This run uses the IHP SG13G2 PDK with a modified .lib file. The gates' delay, capacitance and power values were changed, so the results differ from those of the original IHP SG13G2. The other PDK files (.lef, .gds, wire RC) are unchanged.

## config.mk

```make
export PLATFORM = ihp-sg13g2
export DESIGN_NAME = boot_loader
export DESIGN_NICKNAME = d
export VERILOG_FILES = /design/src/rtl/boot_loader_pkg.sv /design/src/rtl/bl_write_port.sv /design/src/rtl/boot_loader.sv
export SDC_FILE = /design/constraint.sdc
export NUM_CORES = 1
export LEC_CHECK = 0
export BUFFER_PORTS_ARGS = -buffer_cell sg13g2_buf_2
export CAP_MARGIN = 20
export CORE_MARGIN = 24
export CORE_UTILIZATION = 60
export CTS_BUF_LIST = sg13g2_buf_8 sg13g2_buf_16
export CTS_CLUSTER_DIAMETER = 100
export CTS_CLUSTER_SIZE = 7
export DETAILED_ROUTE_END_ITERATION = 8
export LIB_FILES = /design/modified/sg13g2_stdcell_typ_1p20V_25C.lib
export PLACE_DENSITY_LB_ADDON = 0.05
export SYNTH_ARGS = -nofsm -noshare
export SYNTH_HDL_FRONTEND = slang
export SYNTH_HIERARCHICAL = 1
export SYNTH_SLANG_ARGS = --single-unit
```

## constraint.sdc

```tcl
create_clock -name clk -period 4.61 [get_ports clk]
set_input_delay 0.461 -clock clk [delete_from_list [all_inputs] [get_ports clk]]
set_output_delay 0.461 -clock clk [all_outputs]
set_load 0.01 [all_outputs]
```

## src/rtl/boot_loader_pkg.sv

```systemverilog
// Shared definitions for the boot loader: FSM encodings, header field
// positions and the per-region word limit.
package boot_loader_pkg;

  typedef enum logic [2:0] {
    BL_IDLE   = 3'd0,
    BL_LOAD_D = 3'd1,
    BL_LOAD_I = 3'd2,
    BL_DRAIN  = 3'd3,
    BL_DONE   = 3'd4,
    BL_ERROR  = 3'd5
  } bl_state_t;

  // Header word layout: instruction count in the upper half, data count in the lower half
  localparam int HDR_NI_LSB   = 16;
  localparam int HDR_ND_LSB   = 0;
  localparam int BL_MAX_WORDS = 256;

endpackage

```

## src/rtl/bl_write_port.sv

```systemverilog
// One BRAM write port of the boot loader: word counter for its region plus a
// registered address/data/enable stage that issues each write one cycle later.
module bl_write_port
  import boot_loader_pkg::*;
#(
  parameter int ADDR_WIDTH = 10,
  parameter int DATA_WIDTH = 32,
  parameter int CNT_WIDTH  = 16
) (
  input  logic                  clk,
  input  logic                  rst,
  input  logic                  accept,
  input  logic                  clr,
  input  logic [DATA_WIDTH-1:0] din,
  output logic [CNT_WIDTH-1:0]  cnt,
  output logic [ADDR_WIDTH-1:0] w_addr,
  output logic [DATA_WIDTH-1:0] w_dat,
  output logic                  w_enb
);

  logic [CNT_WIDTH-1:0]  cnt_p0;
  logic [ADDR_WIDTH-1:0] addr_p1;
  logic [DATA_WIDTH-1:0] dat_p1;
  logic                  vld_p1;

  always_ff @(posedge clk) begin
    if (rst) begin
      cnt_p0 <= '0;
    end else if (clr) begin
      cnt_p0 <= '0;
    end else if (accept) begin
      cnt_p0 <= cnt_p0 + CNT_WIDTH'(1);
    end
  end

  // p0 -> p1: word index becomes a byte address; the BRAM sees it the cycle after transfer
  always_ff @(posedge clk) begin
    if (rst) begin
      vld_p1  <= 1'b0;
      addr_p1 <= '0;
      dat_p1  <= '0;
    end else begin
      vld_p1 <= accept;
      if (accept) begin
        addr_p1 <= {cnt_p0[ADDR_WIDTH-3:0], 2'b00};
        dat_p1  <= din;
      end
    end
  end

  assign cnt    = cnt_p0;
  assign w_addr = addr_p1;
  assign w_dat  = dat_p1;
  assign w_enb  = vld_p1;

endmodule

```

## src/rtl/boot_loader.sv

```systemverilog
// Stream-fed boot loader: parses a count header, fills data BRAM then
// instruction BRAM, and releases the core once the last write has landed.
module boot_loader
  import boot_loader_pkg::*;
#(
  parameter int ADDR_WIDTH = 10,
  parameter int DATA_WIDTH = 32,
  parameter int CNT_WIDTH  = 16
) (
  input  logic                  clk,
  input  logic                  rst,
  input  logic                  start,
  input  logic                  s_valid,
  input  logic [DATA_WIDTH-1:0] s_data,
  output logic                  s_ready,
  output logic [ADDR_WIDTH-1:0] i_w_addr,
  output logic [DATA_WIDTH-1:0] i_w_dat,
  output logic                  i_w_enb,
  output logic [ADDR_WIDTH-1:0] d_w_addr,
  output logic [DATA_WIDTH-1:0] d_w_dat,
  output logic                  d_w_enb,
  output logic                  d_init_done,
  output logic                  cpu_run,
  output logic                  busy,
  output logic                  error
);

  bl_state_t            state_q, state_d;
  logic [CNT_WIDTH-1:0] n_i_q, n_d_q;
  logic [CNT_WIDTH-1:0] n_i_hdr, n_d_hdr;
  logic [CNT_WIDTH-1:0] i_cnt, d_cnt;
  logic                 ready_st, xfer, hdr_load;
  logic                 d_accept, i_accept, d_last, i_last;

  function automatic logic header_bad(input logic [CNT_WIDTH-1:0] ni,
                                      input logic [CNT_WIDTH-1:0] nd);
    return (ni == '0) || (ni > CNT_WIDTH'(BL_MAX_WORDS)) ||
           (nd > CNT_WIDTH'(BL_MAX_WORDS));
  endfunction

  assign n_i_hdr = s_data[HDR_NI_LSB +: CNT_WIDTH];
  assign n_d_hdr = s_data[HDR_ND_LSB +: CNT_WIDTH];

  // rst only masks the visible ready; internally everything is cleared on the edge anyway
  assign ready_st = (state_q == BL_IDLE) || (state_q == BL_LOAD_D) ||
                    (state_q == BL_LOAD_I);
  assign s_ready  = ready_st & ~rst;
  assign xfer     = s_valid & ready_st;

  assign d_last = (d_cnt + CNT_WIDTH'(1)) == n_d_q;
  assign i_last = (i_cnt + CNT_WIDTH'(1)) == n_i_q;

  always_ff @(posedge clk) begin
    if (rst) begin
      state_q <= BL_IDLE;
    end else begin
      state_q <= state_d;
    end
  end

  always_ff @(posedge clk) begin
    if (rst) begin
      n_i_q <= '0;
      n_d_q <= '0;
    end else if (hdr_load) begin
      n_i_q <= n_i_hdr;
      n_d_q <= n_d_hdr;
    end
  end

  always_comb begin
    state_d     = state_q;
    hdr_load    = 1'b0;
    d_accept    = 1'b0;
    i_accept    = 1'b0;
    busy        = 1'b0;
    error       = 1'b0;
    cpu_run     = 1'b0;
    d_init_done = 1'b0;
    case (state_q)
      BL_IDLE: begin
        if (xfer) begin
          hdr_load = 1'b1;
          if (header_bad(n_i_hdr, n_d_hdr)) begin
            state_d = BL_ERROR;
          end else if (n_d_hdr == '0) begin
            state_d = BL_LOAD_I;
          end else begin
            state_d = BL_LOAD_D;
          end
        end
      end
      BL_LOAD_D: begin
        busy = 1'b1;
        if (xfer) begin
          d_accept = 1'b1;
          if (d_last) state_d = BL_LOAD_I;
        end
      end
      BL_LOAD_I: begin
        busy = 1'b1;
        if (xfer) begin
          i_accept = 1'b1;
          if (i_last) state_d = BL_DRAIN;
        end
      end
      BL_DRAIN: begin
        // the final instruction write is on the BRAM port during this cycle
        busy    = 1'b1;
        state_d = BL_DONE;
      end
      BL_DONE: begin
        cpu_run     = 1'b1;
        d_init_done = 1'b1;
        if (start) state_d = BL_IDLE;
      end
      BL_ERROR: begin
        error = 1'b1;
        if (start) state_d = BL_IDLE;
      end
      default: state_d = BL_IDLE;
    endcase
  end

  bl_write_port #(
    .ADDR_WIDTH(ADDR_WIDTH),
    .DATA_WIDTH(DATA_WIDTH),
    .CNT_WIDTH (CNT_WIDTH)
  ) u_d_port (
    .clk   (clk),
    .rst   (rst),
    .accept(d_accept),
    .clr   (d_accept & d_last),
    .din   (s_data),
    .cnt   (d_cnt),
    .w_addr(d_w_addr),
    .w_dat (d_w_dat),
    .w_enb (d_w_enb)
  );

  bl_write_port #(
    .ADDR_WIDTH(ADDR_WIDTH),
    .DATA_WIDTH(DATA_WIDTH),
    .CNT_WIDTH (CNT_WIDTH)
  ) u_i_port (
    .clk   (clk),
    .rst   (rst),
    .accept(i_accept),
    .clr   (i_accept & i_last),
    .din   (s_data),
    .cnt   (i_cnt),
    .w_addr(i_w_addr),
    .w_dat (i_w_dat),
    .w_enb (i_w_enb)
  );

endmodule
```

## ihp-sg13g2_excerpts/config.mk

```make
# From ihp-sg13g2/config.mk (excerpt)
# A value set with ?= is a default, which the design's own settings replace.
export DONT_USE_CELLS += \
sg13g2_lgcp_1 \
sg13g2_sighold \
sg13g2_slgcp_1 \
sg13g2_dfrbp_2
export IO_PLACER_V ?= Metal2
export IO_PLACER_H ?= Metal3
export MIN_ROUTING_LAYER    ?= Metal2
export MAX_ROUTING_LAYER    ?= Metal5
```

## ihp-sg13g2_excerpts/tech.lef

```lef
# From ihp-sg13g2/lef/sg13g2_tech.lef (excerpt)
LAYER Metal2
  TYPE ROUTING ;
  DIRECTION VERTICAL ;
  PITCH 0.48 ;
  WIDTH 0.20 ;
END Metal2
LAYER Metal3
  TYPE ROUTING ;
  DIRECTION HORIZONTAL ;
  PITCH 0.42 ;
  WIDTH 0.20 ;
END Metal3
LAYER Metal4
  TYPE ROUTING ;
  DIRECTION VERTICAL ;
  PITCH 0.48 ;
  WIDTH 0.20 ;
END Metal4
LAYER Metal5
  TYPE ROUTING ;
  DIRECTION HORIZONTAL ;
  PITCH 0.42 ;
  WIDTH 0.20 ;
END Metal5
# From ihp-sg13g2/lef/sg13g2_stdcell.lef (excerpt)
SITE CoreSite
  CLASS CORE ;
  SIZE 0.48 BY 3.78 ;
END CoreSite
```

## ihp-sg13g2_excerpts/setRC.tcl

```tcl
# From ihp-sg13g2/setRC.tcl (excerpt)
# kohm/um and pF/um, for estimates until the routed wires are extracted.
set_layer_rc -layer Metal2 -resistance 2.53519E-03 -capacitance 1.69121E-04
set_layer_rc -layer Metal3 -resistance 1.54329E-03 -capacitance 1.82832E-04
set_layer_rc -layer Metal4 -resistance 6.31424E-04 -capacitance 1.66454E-04
set_layer_rc -layer Metal5 -resistance 6.84051E-04 -capacitance 8.57431E-05
set_wire_rc -signal -resistance 2.07259E-03 -capacitance 1.73072E-04
set_wire_rc -clock -resistance 2.48603E-03 -capacitance 1.44812E-04
```

## ihp-sg13g2_excerpts/modified/cells.lib

```liberty
/* Modified .lib (not the original IHP SG13G2 values) */
/* An excerpt, not the whole library; the values are the modified ones that the flow read. Cells:
   for some kinds of gate, the type with the most total area after synthesis of the first run. Some
   cells of the worst setup path after synthesis of the first run are included. Some of that path's
   arcs have their delay table, with only the index points near the path's slews and loads. Of an
   arc's conditions, only those that set its delay on the path are kept. The other tables are
   samples, cut to their first index points. Other cells, attributes and tables are omitted. */
/* /design/modified/sg13g2_stdcell_typ_1p20V_25C.lib (modified) */
library (sg13g2_stdcell_typ_1p20V_25C) {
  delay_model : table_lookup;
  capacitive_load_unit (1,pf);
  leakage_power_unit : "1pW";
  time_unit : "1ns";
  voltage_unit : "1V";
  nom_voltage : 1.2;
  power_lut_template (POWER_7x7ds1) {
    variable_1 : input_transition_time;
    variable_2 : total_output_net_capacitance;
  }
  lu_table_template (TIMING_DELAY_7x7ds1) {
    variable_1 : input_net_transition;
    variable_2 : total_output_net_capacitance;
  }
  power_lut_template (passive_POWER_7x1ds1) {
    variable_1 : input_transition_time;
  }
  cell (sg13g2_a21oi_1) {
    area : 9.072;
    cell_leakage_power : 244.981;
    pin (Y) {
      direction : "output";
      function : "!((A1*A2)+B1)";
      internal_power () {
        related_pin : "B1";
        rise_power (POWER_7x7ds1) {
          index_1 ("0.0186, 0.0966, 0.174");
          index_2 ("0.001, 0.0234");
          values ( \
            "0.0015213, 0.00182483", \
            "0.00148097, 0.00165601", \
            "0.00158544, 0.00160408" \
          );
        }
      }
    }
    pin (A1) {
      direction : "input";
      capacitance : 0.00319476;
    }
    pin (A2) {
      direction : "input";
      capacitance : 0.00323246;
    }
    pin (B1) {
      direction : "input";
      capacitance : 0.00305099;
    }
  }
  cell (sg13g2_a221oi_1) {
    area : 14.5152;
    pin (Y) {
      direction : "output";
      function : "!((A1*A2)+(B1*B2)+C1)";
      timing () {
        related_pin : "B2";
        timing_sense : negative_unate;
        timing_type : combinational;
        when : "(A1 * !A2 * B1 * !C1)";
        cell_rise (TIMING_DELAY_7x7ds1) {
          index_1 ("0.0186, 0.0966");
          index_2 ("0.001, 0.0234, 0.039");
          values ( \
            "0.103043, 0.294624, 0.426387", \
            "0.130816, 0.324086, 0.456169" \
          );
        }
      }
    }
    pin (A1) {
      direction : "input";
      capacitance : 0.00314454;
    }
    pin (A2) {
      direction : "input";
      capacitance : 0.00318262;
    }
    pin (B1) {
      direction : "input";
      capacitance : 0.0031;
    }
    pin (B2) {
      direction : "input";
      capacitance : 0.00320183;
    }
    pin (C1) {
      direction : "input";
      capacitance : 0.00302725;
    }
  }
  cell (sg13g2_and2_1) {
    area : 9.072;
    cell_leakage_power : 265.587;
    pin (X) {
      direction : "output";
      function : "(A*B)";
      timing () {
        related_pin : "B";
        timing_sense : positive_unate;
        timing_type : combinational;
        cell_rise (TIMING_DELAY_7x7ds1) {
          index_1 ("0.0966, 0.174, 0.3294");
          index_2 ("0.001, 0.0234");
          values ( \
            "0.0783721, 0.131989", \
            "0.0946022, 0.149141", \
            "0.118013, 0.174496" \
          );
        }
      }
    }
    pin (A) {
      direction : "input";
      capacitance : 0.00335618;
    }
    pin (B) {
      direction : "input";
      capacitance : 0.00334768;
    }
  }
  cell (sg13g2_buf_1) {
    area : 7.2576;
    cell_leakage_power : 147.825;
    pin (X) {
      direction : "output";
      function : "A";
    }
    pin (A) {
      direction : "input";
      capacitance : 0.00233129;
    }
  }
  cell (sg13g2_buf_2) {
    area : 9.072;
    pin (X) {
      direction : "output";
      function : "A";
      timing () {
        related_pin : "A";
        timing_sense : positive_unate;
        timing_type : combinational;
        cell_rise (TIMING_DELAY_7x7ds1) {
          index_1 ("0.0186, 0.0966, 0.174");
          index_2 ("0.001, 0.0468");
          values ( \
            "0.0476581, 0.107272", \
            "0.0794821, 0.140015", \
            "0.100073, 0.161865" \
          );
        }
      }
    }
    pin (A) {
      direction : "input";
      capacitance : 0.00269784;
    }
  }
  cell (sg13g2_dfrbpq_1) {
    area : 48.9888;
    cell_leakage_power : 781.089;
    pin (Q) {
      direction : "output";
      function : "IQ";
      timing () {
        related_pin : "CLK";
        timing_sense : non_unate;
        timing_type : rising_edge;
        cell_rise (TIMING_DELAY_7x7ds1) {
          index_1 ("0.0186, 0.0966");
          index_2 ("0.0234, 0.039");
          values ( \
            "0.183891, 0.219844", \
            "0.215553, 0.251601" \
          );
        }
      }
    }
    pin (CLK) {
      direction : "input";
      capacitance : 0.00335131;
      internal_power () {
        rise_power (passive_POWER_7x1ds1) {
          index_1 ("0.0186, 0.0966, 0.174");
          values ( \
            "0.0109363, 0.0105539, 0.01058" \
          );
        }
      }
    }
    pin (D) {
      direction : "input";
      capacitance : 0.00171774;
    }
    pin (RESET_B) {
      direction : "input";
      capacitance : 0.00615486;
    }
    ff (IQ,IQN) {
      clear : "RESET_B'";
      clocked_on : "CLK";
      next_state : "D";
    }
  }
  cell (sg13g2_inv_1) {
    area : 5.4432;
    cell_leakage_power : 151.838;
    pin (Y) {
      direction : "output";
      function : "!(A)";
      timing () {
        related_pin : "A";
        timing_sense : negative_unate;
        timing_type : combinational;
        cell_rise (TIMING_DELAY_7x7ds1) {
          index_1 ("0.0186, 0.0966");
          index_2 ("0.001, 0.0234");
          values ( \
            "0.0152179, 0.0628237", \
            "0.0294767, 0.0942605" \
          );
        }
      }
    }
    pin (A) {
      direction : "input";
      capacitance : 0.00295347;
    }
  }
  cell (sg13g2_mux2_1) {
    area : 18.144;
    cell_leakage_power : 573.97;
    pin (X) {
      direction : "output";
      function : "(!S*A0)+(S*A1)";
      timing () {
        related_pin : "A1";
        timing_sense : positive_unate;
        timing_type : combinational;
        cell_fall (TIMING_DELAY_7x7ds1) {
          index_1 ("0.0186, 0.0966, 0.174");
          index_2 ("0.001, 0.0234");
          values ( \
            "0.0834144, 0.14772", \
            "0.110661, 0.175816", \
            "0.131321, 0.198304" \
          );
        }
      }
    }
    pin (A0) {
      direction : "input";
      capacitance : 0.00305861;
    }
    pin (A1) {
      direction : "input";
      capacitance : 0.00317307;
    }
    pin (S) {
      direction : "input";
      capacitance : 0.00555534;
    }
  }
  cell (sg13g2_nand2_1) {
    area : 7.2576;
    cell_leakage_power : 110.494;
    pin (Y) {
      direction : "output";
      function : "!(A*B)";
      internal_power () {
        related_pin : "B";
        rise_power (POWER_7x7ds1) {
          index_1 ("0.0186, 0.0966");
          index_2 ("0.001, 0.0234");
          values ( \
            "0.00145779, 0.00156805", \
            "0.00134379, 0.00146632" \
          );
        }
      }
    }
    pin (A) {
      direction : "input";
      capacitance : 0.00343426;
    }
    pin (B) {
      direction : "input";
      capacitance : 0.00354396;
    }
  }
  cell (sg13g2_nand4_1) {
    area : 10.8864;
    pin (Y) {
      direction : "output";
      function : "!(A*B*C*D)";
      timing () {
        related_pin : "D";
        timing_sense : negative_unate;
        timing_type : combinational;
        cell_fall (TIMING_DELAY_7x7ds1) {
          index_1 ("0.0186, 0.0966");
          index_2 ("0.001, 0.0234");
          values ( \
            "0.0647059, 0.203494", \
            "0.0848593, 0.226188" \
          );
        }
      }
    }
    pin (A) {
      direction : "input";
      capacitance : 0.00341653;
    }
    pin (B) {
      direction : "input";
      capacitance : 0.0035823;
    }
    pin (C) {
      direction : "input";
      capacitance : 0.00360459;
    }
    pin (D) {
      direction : "input";
      capacitance : 0.00356921;
    }
  }
  cell (sg13g2_nor2_1) {
    area : 7.2576;
    cell_leakage_power : 234.674;
    pin (Y) {
      direction : "output";
      function : "!(A+B)";
    }
    pin (A) {
      direction : "input";
      capacitance : 0.00419614;
    }
    pin (B) {
      direction : "input";
      capacitance : 0.0040283;
    }
  }
  cell (sg13g2_nor3_2) {
    area : 16.3296;
    pin (Y) {
      direction : "output";
      function : "!(A+B+C)";
      timing () {
        related_pin : "A";
        timing_sense : negative_unate;
        timing_type : combinational;
        cell_rise (TIMING_DELAY_7x7ds1) {
          index_1 ("0.174, 0.3294");
          index_2 ("0.001, 0.0468");
          values ( \
            "0.0680605, 0.200637", \
            "0.0796905, 0.224938" \
          );
        }
      }
    }
    pin (A) {
      direction : "input";
      capacitance : 0.00794837;
    }
    pin (B) {
      direction : "input";
      capacitance : 0.00793748;
    }
    pin (C) {
      direction : "input";
      capacitance : 0.00768915;
    }
  }
  cell (sg13g2_o21ai_1) {
    area : 9.072;
    cell_leakage_power : 196.292;
    pin (Y) {
      direction : "output";
      function : "!((A1+A2)*B1)";
      timing () {
        related_pin : "A1";
        timing_sense : negative_unate;
        timing_type : combinational;
        cell_rise (TIMING_DELAY_7x7ds1) {
          index_1 ("0.0186, 0.0966, 0.174");
          index_2 ("0.001, 0.0234");
          values ( \
            "0.0681783, 0.2281", \
            "0.0972553, 0.261153", \
            "0.116162, 0.28944" \
          );
        }
      }
    }
    pin (A1) {
      direction : "input";
      capacitance : 0.003911;
    }
    pin (A2) {
      direction : "input";
      capacitance : 0.0038751;
    }
    pin (B1) {
      direction : "input";
      capacitance : 0.00372317;
    }
  }
  cell (sg13g2_or2_1) {
    area : 9.072;
    pin (X) {
      direction : "output";
      function : "(A+B)";
      timing () {
        related_pin : "B";
        timing_sense : positive_unate;
        timing_type : combinational;
        cell_rise (TIMING_DELAY_7x7ds1) {
          index_1 ("0.0186, 0.0966");
          index_2 ("0.001, 0.0234");
          values ( \
            "0.0318363, 0.0718678", \
            "0.0526824, 0.0931391" \
          );
        }
      }
    }
    pin (A) {
      direction : "input";
      capacitance : 0.00323406;
    }
    pin (B) {
      direction : "input";
      capacitance : 0.00300923;
    }
  }
  cell (sg13g2_or3_1) {
    area : 12.7008;
    cell_leakage_power : 202.392;
    pin (X) {
      direction : "output";
      function : "(A+B+C)";
    }
    pin (A) {
      direction : "input";
      capacitance : 0.00339844;
    }
    pin (B) {
      direction : "input";
      capacitance : 0.0033112;
    }
    pin (C) {
      direction : "input";
      capacitance : 0.00314803;
    }
  }
  cell (sg13g2_tiehi) {
    area : 7.2576;
    cell_leakage_power : 115.552;
    pin (L_HI) {
      direction : "output";
      function : "1";
    }
  }
  cell (sg13g2_xnor2_1) {
    area : 14.5152;
    cell_leakage_power : 249.302;
    pin (Y) {
      direction : "output";
      function : "!(A^B)";
      timing () {
        related_pin : "A";
        timing_sense : non_unate;
        timing_type : combinational;
        cell_rise (TIMING_DELAY_7x7ds1) {
          index_1 ("0.0186, 0.0966, 0.174");
          index_2 ("0.001, 0.0234, 0.039");
          values ( \
            "0.0353575, 0.12117, 0.179626", \
            "0.0532596, 0.142079, 0.200771", \
            "0.0643807, 0.160139, 0.219338" \
          );
        }
      }
    }
    pin (A) {
      direction : "input";
      capacitance : 0.00584666;
    }
    pin (B) {
      direction : "input";
      capacitance : 0.00529184;
    }
  }
}
```

Results with the modified .lib:
Word level (Yosys, flattened, before mapping)

Cells that the tools add are included.

Bits in registers: 149
Bits of input ports: 36
Output and inout port bits: 91
Word-level logic and storage cells: 61

$add $sub $neg: 2
$lt $le $gt $ge: 2
Equality and inequality tests: 13
Muxes and demuxes: 16
Bitwise logic cells: 5
Reduce and logical (&&, ||, !) cells: 12

Operators with widths:

| kind                                                                              | count |
|---|---|
| 16-bit by 1-bit adder with 16-bit output (second input constant)                  | 2 |
| 16-bit == test                                                                    | 2 |
| 16-bit by 9-bit greater-than comparator with 1-bit output (second input constant) | 2 |
| 16-bit zero test                                                                  | 2 |
| 3-bit 2-to-1 mux                                                                  | 7 |
| 3-bit one-hot mux with 5 select lines                                             | 1 |
| 2-bit != test (second input constant)                                             | 5 |
| 1-bit 2-to-1 mux                                                                  | 7 |
| 3-bit by 2-bit == test with 1-bit output (second input constant)                  | 2 |
| 3-bit == test (second input constant)                                             | 2 |
| 6-bit AND reduction                                                               | 1 |
| 2-bit OR reduction                                                                | 3 |
| 1-bit bitwise AND                                                                 | 4 |
| 1-bit logical OR                                                                  | 4 |
| 3-bit by 1-bit == test with 1-bit output (second input constant)                  | 1 |
| 3-bit zero test                                                                   | 1 |
| 3-bit OR reduction                                                                | 1 |
| 2-bit 2-to-1 mux                                                                  | 1 |
| 2-bit by 1-bit != test with 1-bit output (second input constant)                  | 1 |
| 1-bit NOT                                                                         | 1 |

Longest topological paths before layout

Gate-level depths: netlist of the first run.

Depth after elaboration: 8
Depth in mapped cells: 13
Gate-level depth less buffers: 10

By module

Netlist of the first run, hierarchy kept.

By module, submodules not included:

| module        | times used | cells an instance | area an instance (µm²) | seq. area each (µm²) |
|---|---|---|---|---|
| bl_write_port | 2          | 268               | 4713.8                 | 2792.4 |
| boot_loader   | 1          | 373               | 4900.5                 | 1714.6 |

Least setup slack after synthesis of the first run

Ideal clock, no wire load.

Path type: reg2reg
From: register u_i_port.cnt_p0[0], in the netlist u_i_port/cnt[0]
To: register u_i_port.cnt_p0[14], in the netlist u_i_port/cnt[14]
Library setup time: 100 ps
Data arrival time: 1421 ps
Data required time: 4510 ps
Setup slack: 3089 ps
Stages on the path, launching flop included: 12
Path buffers: 2
Clock period less this slack: 1521 ps
Cell sequence: dfrbpq_1 > nand4_1 > nor3_2 > nand4_1 > a21o_1 > a221oi_1 > and2_1 > or2_1 > buf_2 > buf_2 > nor2_1 > mux2_1

Longest elaborated chain between the ends: 4

RTL lines:

| item                                         | line                                   | text |
|---|---|---|
| start, declared                              | bl_write_port.sv:21                    | `logic [CNT_WIDTH-1:0] cnt_p0;` |
| start signal, assigned                       | bl_write_port.sv:32                    | `cnt_p0 <= cnt_p0 + CNT_WIDTH'(1);` |
| 16-bit by 1-bit adder with 16-bit output (*) | bl_write_port.sv:32, boot_loader.sv:51 |  |
| 16-bit == test                               | boot_loader.sv:51                      | `assign i_last = (i_cnt + CNT_WIDTH'(1)) == n_i_q;` |
| 1-bit bitwise AND                            | boot_loader.sv:149                     | `.clr (i_accept & i_last),` |
| 2-bit OR reduction (no source line)          | -                                      |  |

Mark *: on every way between the ends. The rest lies on a longest branch, timed or not.
A chain may end at the register's enable or synchronous reset.

Worst setup path in the final report of the first run

From: register u_d_port.cnt_p0[2], in the netlist u_d_port/cnt[2]
To: register u_d_port.cnt_p0[8], in the netlist u_d_port/cnt[8]

Longest elaborated chain between the ends: 4

RTL lines:

| item                                         | line                                   | text |
|---|---|---|
| start, declared                              | bl_write_port.sv:21                    |  |
| start signal, assigned                       | bl_write_port.sv:32                    |  |
| 16-bit by 1-bit adder with 16-bit output (*) | bl_write_port.sv:32, boot_loader.sv:50 |  |
| 16-bit == test                               | boot_loader.sv:50                      | `assign d_last = (d_cnt + CNT_WIDTH'(1)) == n_d_q;` |
| 1-bit bitwise AND                            | boot_loader.sv:133                     | `.clr (d_accept & d_last),` |
| 2-bit OR reduction (no source line)          | -                                      |  |

Marked as above.

Use of the excerpt's cells after synthesis of the first run

Cells by type:

| library cell                  | count | total area (µm²) |
|---|---|---|
| dfrbpq_1                      | 149   | 7299.3 |
| a21oi_1                       | 135   | 1224.7 |
| nand2_1                       | 165   | 1197.5 |
| mux2_1                        | 19    | 344.7 |
| nor2_1                        | 44    | 319.3 |
| xnor2_1                       | 21    | 304.8 |
| buf_1                         | 41    | 297.6 |
| and2_1                        | 29    | 263.1 |
| nand4_1                       | 24    | 261.3 |
| o21ai_1                       | 23    | 208.7 |
| or3_1                         | 10    | 127.0 |
| buf_2                         | 9     | 81.6 |
| inv_1                         | 15    | 81.6 |
| a221oi_1                      | 5     | 72.6 |
| or2_1                         | 7     | 63.5 |
| nor3_2                        | 3     | 49.0 |
| tiehi                         | 3     | 21.8 |
| types not in the excerpt (16) | 207   | 2110.0 |
| all cells                     | 909   | 14328.2 |

Worst setup path after synthesis of the first run, arc by arc

Ideal clock, no wire load.

Path type: reg2reg
Clock arrival at the launching flip-flop: 0.0000 ns

Arc by arc:

| library cell | timing arc | edge in and out | input slew (ns) | load capacitance (pF) | arc delay (ns) | arrival at the output (ns) |
|---|---|---|---|---|---|---|
| dfrbpq_1     | CLK->Q     | rise->rise      | 0.0000          | 0.0381                | 0.2103         | 0.2103 |
| nand4_1      | B->Y       | rise->fall      | 0.1346          | 0.0261                | 0.2474         | 0.4577 |
| nor3_2       | A->Y       | fall->rise      | 0.2467          | 0.0164                | 0.1201         | 0.5778 |
| nand4_1      | D->Y       | rise->fall      | 0.0940          | 0.0063                | 0.1179         | 0.6956 |
| a21o_1       | B1->X      | fall->fall      | 0.0936          | 0.0031                | 0.1224         | 0.8180 |
| a221oi_1     | B2->Y      | fall->rise      | 0.0278          | 0.0067                | 0.1551         | 0.9731 |
| and2_1       | B->X       | rise->rise      | 0.1465          | 0.0072                | 0.1039         | 1.0770 |
| or2_1        | B->X       | rise->rise      | 0.0349          | 0.0027                | 0.0393         | 1.1163 |
| buf_2        | A->X       | rise->rise      | 0.0142          | 0.0275                | 0.0803         | 1.1967 |
| buf_2        | A->X       | rise->rise      | 0.0565          | 0.0374                | 0.1108         | 1.3075 |
| nor2_1       | B->Y       | rise->fall      | 0.0734          | 0.0031                | 0.0269         | 1.3344 |
| mux2_1       | A1->X      | fall->fall      | 0.0216          | 0.0017                | 0.0866         | 1.4210 |

Data arrival time: 1.4210 ns
Data required time: 4.5101 ns
Setup slack: 3.0891 ns

Results with the modified .lib:
==> results of run 1 <==
-- cell usage after synthesis, types with 3 or more instances --
| cell | count | area share |
|---|---|---|
| xnor2_1 | 21 | 0.021 |
| inv_1 | 15 | 0.0057 |
| tiehi | 3 | 0.0015 |
| buf_4 | 4 | 0.0041 |
| nand2b_1 | 91 | 0.058 |
| a21o_1 | 3 | 0.0027 |
| a22oi_1 | 4 | 0.0030 |
| a221oi_1 | 5 | 0.0051 |
| and4_1 | 3 | 0.0030 |
| o21ai_1 | 23 | 0.015 |
| or2_1 | 7 | 0.0044 |
| or3_1 | 10 | 0.0089 |
| xor2_1 | 15 | 0.015 |
| buf_1 | 41 | 0.021 |
| nor2b_1 | 16 | 0.010 |
| mux2_1 | 19 | 0.024 |
| nand4_1 | 24 | 0.018 |
| nor2_1 | 44 | 0.022 |
| buf_2 | 9 | 0.0057 |
| nand3b_1 | 6 | 0.0053 |
| a21oi_1 | 135 | 0.085 |
| nor4_1 | 23 | 0.017 |
| and2_1 | 29 | 0.018 |
| nor3_1 | 16 | 0.010 |
| dfrbpq_1 | 149 | 0.51 |
| nor3_2 | 3 | 0.0034 |
| nand3_1 | 18 | 0.011 |
| nand2_1 | 165 | 0.084 |
-- per-layer routing --
metal / vias up / part of all wire
Metal1: 3752 / -
Metal2: 3166 / 0.50
Metal3: 156 / 0.47
Metal4: 0 / 0.028
Metal5: - / 0
-- through the flow --
stage	std cells	utilization	total power [mW]	hold WS, ns
floorplan	1057	-	1.91	0.242
global placement	1205	0.715	1.97	0.246
detailed placement	1205	0.715	1.97	0.250
CTS	1265	0.782	3.10	0.256
global route	1265	0.782	3.18	0.267
finish	1265	0.782	3.09	0.254
-- final timing paths --
| check | endpoint | cells past startpoint |
|---|---|---|
| worst max-delay path | u_d_port/cnt[8] | 12 |
| worst min-delay path | u_i_port/w_dat[28] | 2 |
| worst max register to register | u_d_port/cnt[8] | 12 |
| worst min register to register | u_i_port/w_dat[28] | 2 |
-- kinds of logic (layout without fill, tap and decap cells) --
logic type,Yosys count,count (layout)
AND/OR/NAND/NOR,461,461
AO/OA/AOI/OAI,170,170
flip-flops,149,149
buffers and inverters,69,277
XOR/XNOR,36,36
multiplexers,19,19
other,5,153
-- worst reg2reg max path, delay by kind of cell, from the launching register on --
family                 cells  stage delay [ns]
AO/OA/AOI/OAI              1             0.11
buffers and inverters      2             0.30
flip-flops                 1             0.22
multiplexers               2             0.26
AND/OR/NAND/NOR            7             0.82
-- state kept, by name (all words and copies together) (netlist names) --
register	cells
u_i_port/cnt	16
n_d_q	16
u_i_port/w_dat	32
u_d_port/w_addr	8
u_d_port/cnt	16
u_i_port/w_enb	1
u_d_port/w_enb	1
state_q	3
u_i_port/w_addr	8
u_d_port/w_dat	32
n_i_q	16
-- cell type report --
type                       instances  area (um^2)
inverter                          15         81.6
sequential                       149         7300
clock buffer                      49         1500
tie                              153         1110
multi-input combinational        686         6470
clock inverter                    11         59.9
timing repair buffer             202         1690
fill                            1014         5080
-- power breakdown --
| group | switching, mW | internal (mW) |
|---|---|---|
| registers | 0.0186 | 1.78 |
| logic | 0.118 | 0.0470 |
| clock network | 0.493 | 0.633 |
| total | 0.629 | 2.46 |
-- cells in the final DEF (no fill, tap or decap), drive strengths merged --
master / instances
dfrbpq: 149
o21ai: 23
nand4: 24
a21oi: 135
or2: 7
nor4: 24
nor2: 44
nand2b: 91
tielo: 4
nand2: 165
mux2: 19
xor2: 15
nand3: 18
tiehi: 149
xnor2: 21
a21o: 3
buf: 251
inv: 26
a22oi: 4
and2: 29
or4: 2
and3: 3
and4: 3
nor2b: 16
a221oi: 5
nand3b: 6
nor3: 19
or3: 10
==> run metrics, run 1 <==
total die area 0.0410 mm^2; grt total ovfl 0; setup TNS 0 ns; io pins approximately 130; Synth Register Bits 149; RSZ-0062 raised after global routing no; Ys Warns 5; Total Wirelength between 20000 and 30000 um; CP arrival 2.03 ns; delay-heaviest family, CP simple AND/OR/NAND/NOR gates; leakage power 752 nW; post-synthesis compound-gate area fraction 0.111; Slew Limit Fails 0; CTS resizes 0; Synth Cell Area around 0.014 mm^2; placed cell areas 0.0167 mm^2; Final setup violation count 0; Rel. slew slack 0.861; Worst R2R Start u_d_port/cnt[2]; syn_area_per_cell ~16 um^2; Critical Path Max Stage Delay between 0.2 and 0.3 ns; Setup crit start kind flop; hold_buf cts 0; core box area between 0.02 and 0.025 mm^2; post-synth cell types 33; DP Worst Slack 2.63 ns; first-pass GRT wire length 46400 um; measured slew at the worst slew-check pin roughly 0.35 ns; CP Data Required Time 4.82 ns; # H-tree levels 5; Setup Skew 0.00541 ns; Clock Latency Late Sink 0.31 ns; PortBufs 122; violated checks fanout limit; Crit Path Max Fanout 8; final worst path period share 0.394; Metal3 usage 0.161; Synth-to-Final Area Change 27.1%; Cells after Synth 909; CP Launch Point u_d_port/cnt[2]; Root Driver buf_8; Post-CTS Setup Inserts 0; Final ANT Viol Nets 0; sequential share of the synthesized area 0.509; Max VDD drop 2.33 mV; simple-gate share of the synthesized area 0.280; drt drc 0; Metal4 wire length 834 um; endpoints failing hold 0; critical path's slowest cell nand3_1; NumNets Final 1292; CP endpoint kind flop; CTS tree done; routed via count between 7000 and 8000; wl on Metal2 around 15000 um; CTS sink cnt 149; crit path time final between 1.5 and 2 ns; Buf+Inv Stages, Crit Path 2; GPL Wtd Cong roughly 0.55; post-DR vias/cell 5.59; Num CTS Buffers 49; CP Class flop to flop; Most common cell on crit path nor2_1; Tot GR Track Use 0.0957; max-fanout violation count 1; # rows 40; Top Usage Layer GRT Metal2; Initial DRT Pass Iterations 5; num tapcells 0; Starting Density 0.615; crit path cell chain nand3_1, nor2_1, mux2_1, nor3_1, o21ai_1, nor2_1, and4_1, or2_1, buf_1, buf_1, nor2_1, mux2_1; post-DP HPWL about 23000 um; GRT Metal4 Usage 0.000957; vias in the first global route 7194; Pwr per Cell Area 170 mW/mm^2; design area 0.0182 mm^2; initial antenna violation count 0; Max Root-Sink Buffers 3; largest family of logic cells by synthesized area simple AND/OR/NAND/NOR gates; grt Metal2 use 0.227; R2R Setup Slk 2.79 ns; Hold Crit Start u_i_port/w_dat[28]; Die H roughly 200 um; Min-Delay Path Class flop to flop; largest net degree at the start of global routing 17; XOR/XNOR Fraction of Synth Area 0.0365; ys flop type dfrbpq_1; maximum clock rate 550 MHz; outcome finished, violations left; DR WL Metal3 ~14000 um; WL per Instance 23.4 um; # diodes 0; final worst slack 2.79 ns; share of layout cells above drive strength 1 0.139; DR iter-0 viols 338; Die Width slightly above 200 um; post-synthesis mux area share 0.0241; Clk pin slew, worst setup/hold paths 0.02 ns; Max-cap violations 0
(Power assumes the default switching activity.)
==> inputs of run 2 (changes only) <==
--- a/config.mk
+++ b/config.mk
@@ -8,7 +8,7 @@
 export BUFFER_PORTS_ARGS = -buffer_cell sg13g2_buf_2
 export CAP_MARGIN = 20
 export CORE_MARGIN = 24
-export CORE_UTILIZATION = 60
+export CORE_UTILIZATION = 52
 export CTS_BUF_LIST = sg13g2_buf_8 sg13g2_buf_16
 export CTS_CLUSTER_DIAMETER = 100
 export CTS_CLUSTER_SIZE = 7
==> constraint.sdc (replaced) <==
create_clock -name clk -period 1.67 [get_ports clk]
set_input_delay 0.167 -clock clk [delete_from_list [all_inputs] [get_ports clk]]
set_output_delay 0.167 -clock clk [all_outputs]
set_load 0.01 [all_outputs]
Results with the modified .lib:
==> run 2 against run 1 <==
Effect of this change: the run still ends with fanout limit unresolved; routed wire length rose by 3.4%; sequential cell count did not move; die area rose by 12%; critical endpoint is now u_d_port/cnt[11]; via count rose by 0.20%; first-iteration DRC count fell by 11%; final cell count rose by 1.0%; power rose to 2.8 times the previous value; combinational power rose to 2.8 times the previous value; core utilization fell by 10 points.
==> run metrics, run 2 (synthesis gave the netlist of run 1 again) <==
RSZ-0062 raised after global routing no; most frequent cells in the layout 165 x nand2_1, 149 x dfrbpq_1, 149 x tiehi; Final setup violation count 0; Die Width 214 um; register area 0.00730 mm^2; Clk pin slew, worst setup/hold paths 0.02 ns; outcome finished, violations left; NumNets Final between 1000 and 1500; Die H 214 um; measured slew at the worst slew-check pin 0.342 ns; CP arrival roughly 1.7 ns; Crit Path Max Fanout 8; routed via count around 7000; Final ANT Viol Nets 0; clock power share 0.363; vias in the first global route 7332; Starting Density 0.532; Root Driver buf_8; final std cells w/o fill approximately 1300; # H-tree levels 5; Logic pwr share 0.054; drt drc 0; P_sw 1.73 mW; Post-Place Cells around 1200; total die area 0.0458 mm^2; Layout fillers around 1300; CP Data Required Time 1.88 ns; Sw Share 0.203; Setup Skew between 0.004 and 0.005 ns; Slew Limit Fails 0; share of layout cells above drive strength 1 0.142; Initial DRT Pass Iterations 4; post-DP HPWL 23700 um; num tapcells 0; Max Root-Sink Buffers 3; Synth-to-Final Area Change 28.2%; Max VDD drop 10.4 mV; final worst path period share 0.894; hold_ws 0.0341 ns; Rel. slew slack 0.863; leakage power ~1200 nW; Num CTS Buffers 49; WL per Instance 23.9 um; largest net degree at the start of global routing 17; max-fanout violation count 1; multi-input logic area between 0.006 and 0.007 mm^2; CP endpoint kind flop; core box area ~0.027 mm^2; post-DR vias/cell 5.55; Tot GR Track Use 0.0902; grt total ovfl 0; DR iter-0 viols between 300 and 400; PortBufs 122; final design utilization 0.682; Total Wirelength 30500 um; Max-cap violations 0; violated checks fanout limit; CTS sink cnt 149; CTS tree done; sequential power share 0.582; most common cell after layout, fill and taps aside nand2_1; Setup crit start kind flop; initial antenna violation count 0; Min-Delay Path Class input pin to flop; maximum clock rate about 670 MHz; endpoints failing hold 0; Pwr per Cell Area 464 mW/mm^2; # rows 43; CP Class flop to flop; Clock Latency Late Sink 0.31 ns; setup TNS 0 ns; GPL Wtd Cong around 0.55; crit path time final 1.49 ns; first-pass GRT wire length 47700 um; Internal Power a little under 7 mW; io pins 127; # diodes 0
[run 2: changes by cell type in the layout (fill, tap and decap cells not counted)]
cell	change
nor3_2	+1
nor3_1	-1
buf_2	+3
buf_1	+7
buf_8	+2
dlygate4sd3_1	+1
[run 2: routing by layer]
| metal | global-route usage | wire [um] | vias to the layer above |
|---|---|---|---|
| Metal5 | 0 | 0 | - |
| Metal4 | 0 | 632 | 0 |
| Metal3 | 0.155 | 14700 | 130 |
| Metal2 | 0.212 | 15200 | 3180 |
| Metal1 | - | - | 3778 |
[run 2: layout make-up]
type | instances | share of cell area
sequential | 149 | 0.397
multi-input combinational | 686 | 0.353
timing repair buffer | 215 | 0.0996
clock buffer | 49 | 0.0819
tie | 153 | 0.0605
inverter | 15 | 0.00445
clock inverter | 11 | 0.00326
[run 2: power by group through the flow]
stage	sequential (mW)	combinational [mW]	clock, mW
after detailed placement	5.00	0.451	0
final	4.96	0.462	3.10
after global routing	4.97	0.521	3.30
after CTS	4.96	0.455	3.14
after floorplan	4.99	0.287	0
after global placement	5.00	0.446	0
[run 2: worst paths after layout]
path | from | endpoint | slack [ns] | cells after the start
max | u_d_port/cnt[7] | u_d_port/cnt[11] | 0.18 | 8
min | s_data[9] | n_d_q[9] | 0.03 | 3
max reg2reg | u_d_port/cnt[7] | u_d_port/cnt[11] | 0.18 | 8
min reg2reg | u_d_port/w_dat[13] | u_d_port/w_dat[13] | 0.25 | 2
[run 2: through the flow]
| step | instance area [um^2] | total power [mW] | worst slack (ns) |
|---|---|---|---|
| floorplan | 15400 | 5.28 | 0.149 |
| global placement | 16800 | 5.44 | 0.159 |
| detailed placement | 16800 | 5.45 | 0.142 |
| finish | 18400 | 8.52 | 0.177 |
| CTS | 18400 | 8.56 | 0.135 |
| global route | 18400 | 8.79 | 0.0560 |
[run 2: critical path, cell delays in order, from the launching register on]
cell and delay (ns):
dfrbpq_1 0.25, nand4_1 0.20, nor4_1 0.24, nand3b_1 0.11
nand4_1 0.12, and4_1 0.10, nor2_1 0.18, and2_1 0.11
mux2_1 0.08
[run 2: repair_timing]
item,CTS,global route
resized for setup,0,1
hold endpoints to repair,1,0
endpoints found under the setup margin,0,4
hold buffers,1,0
setup buffers,0,0
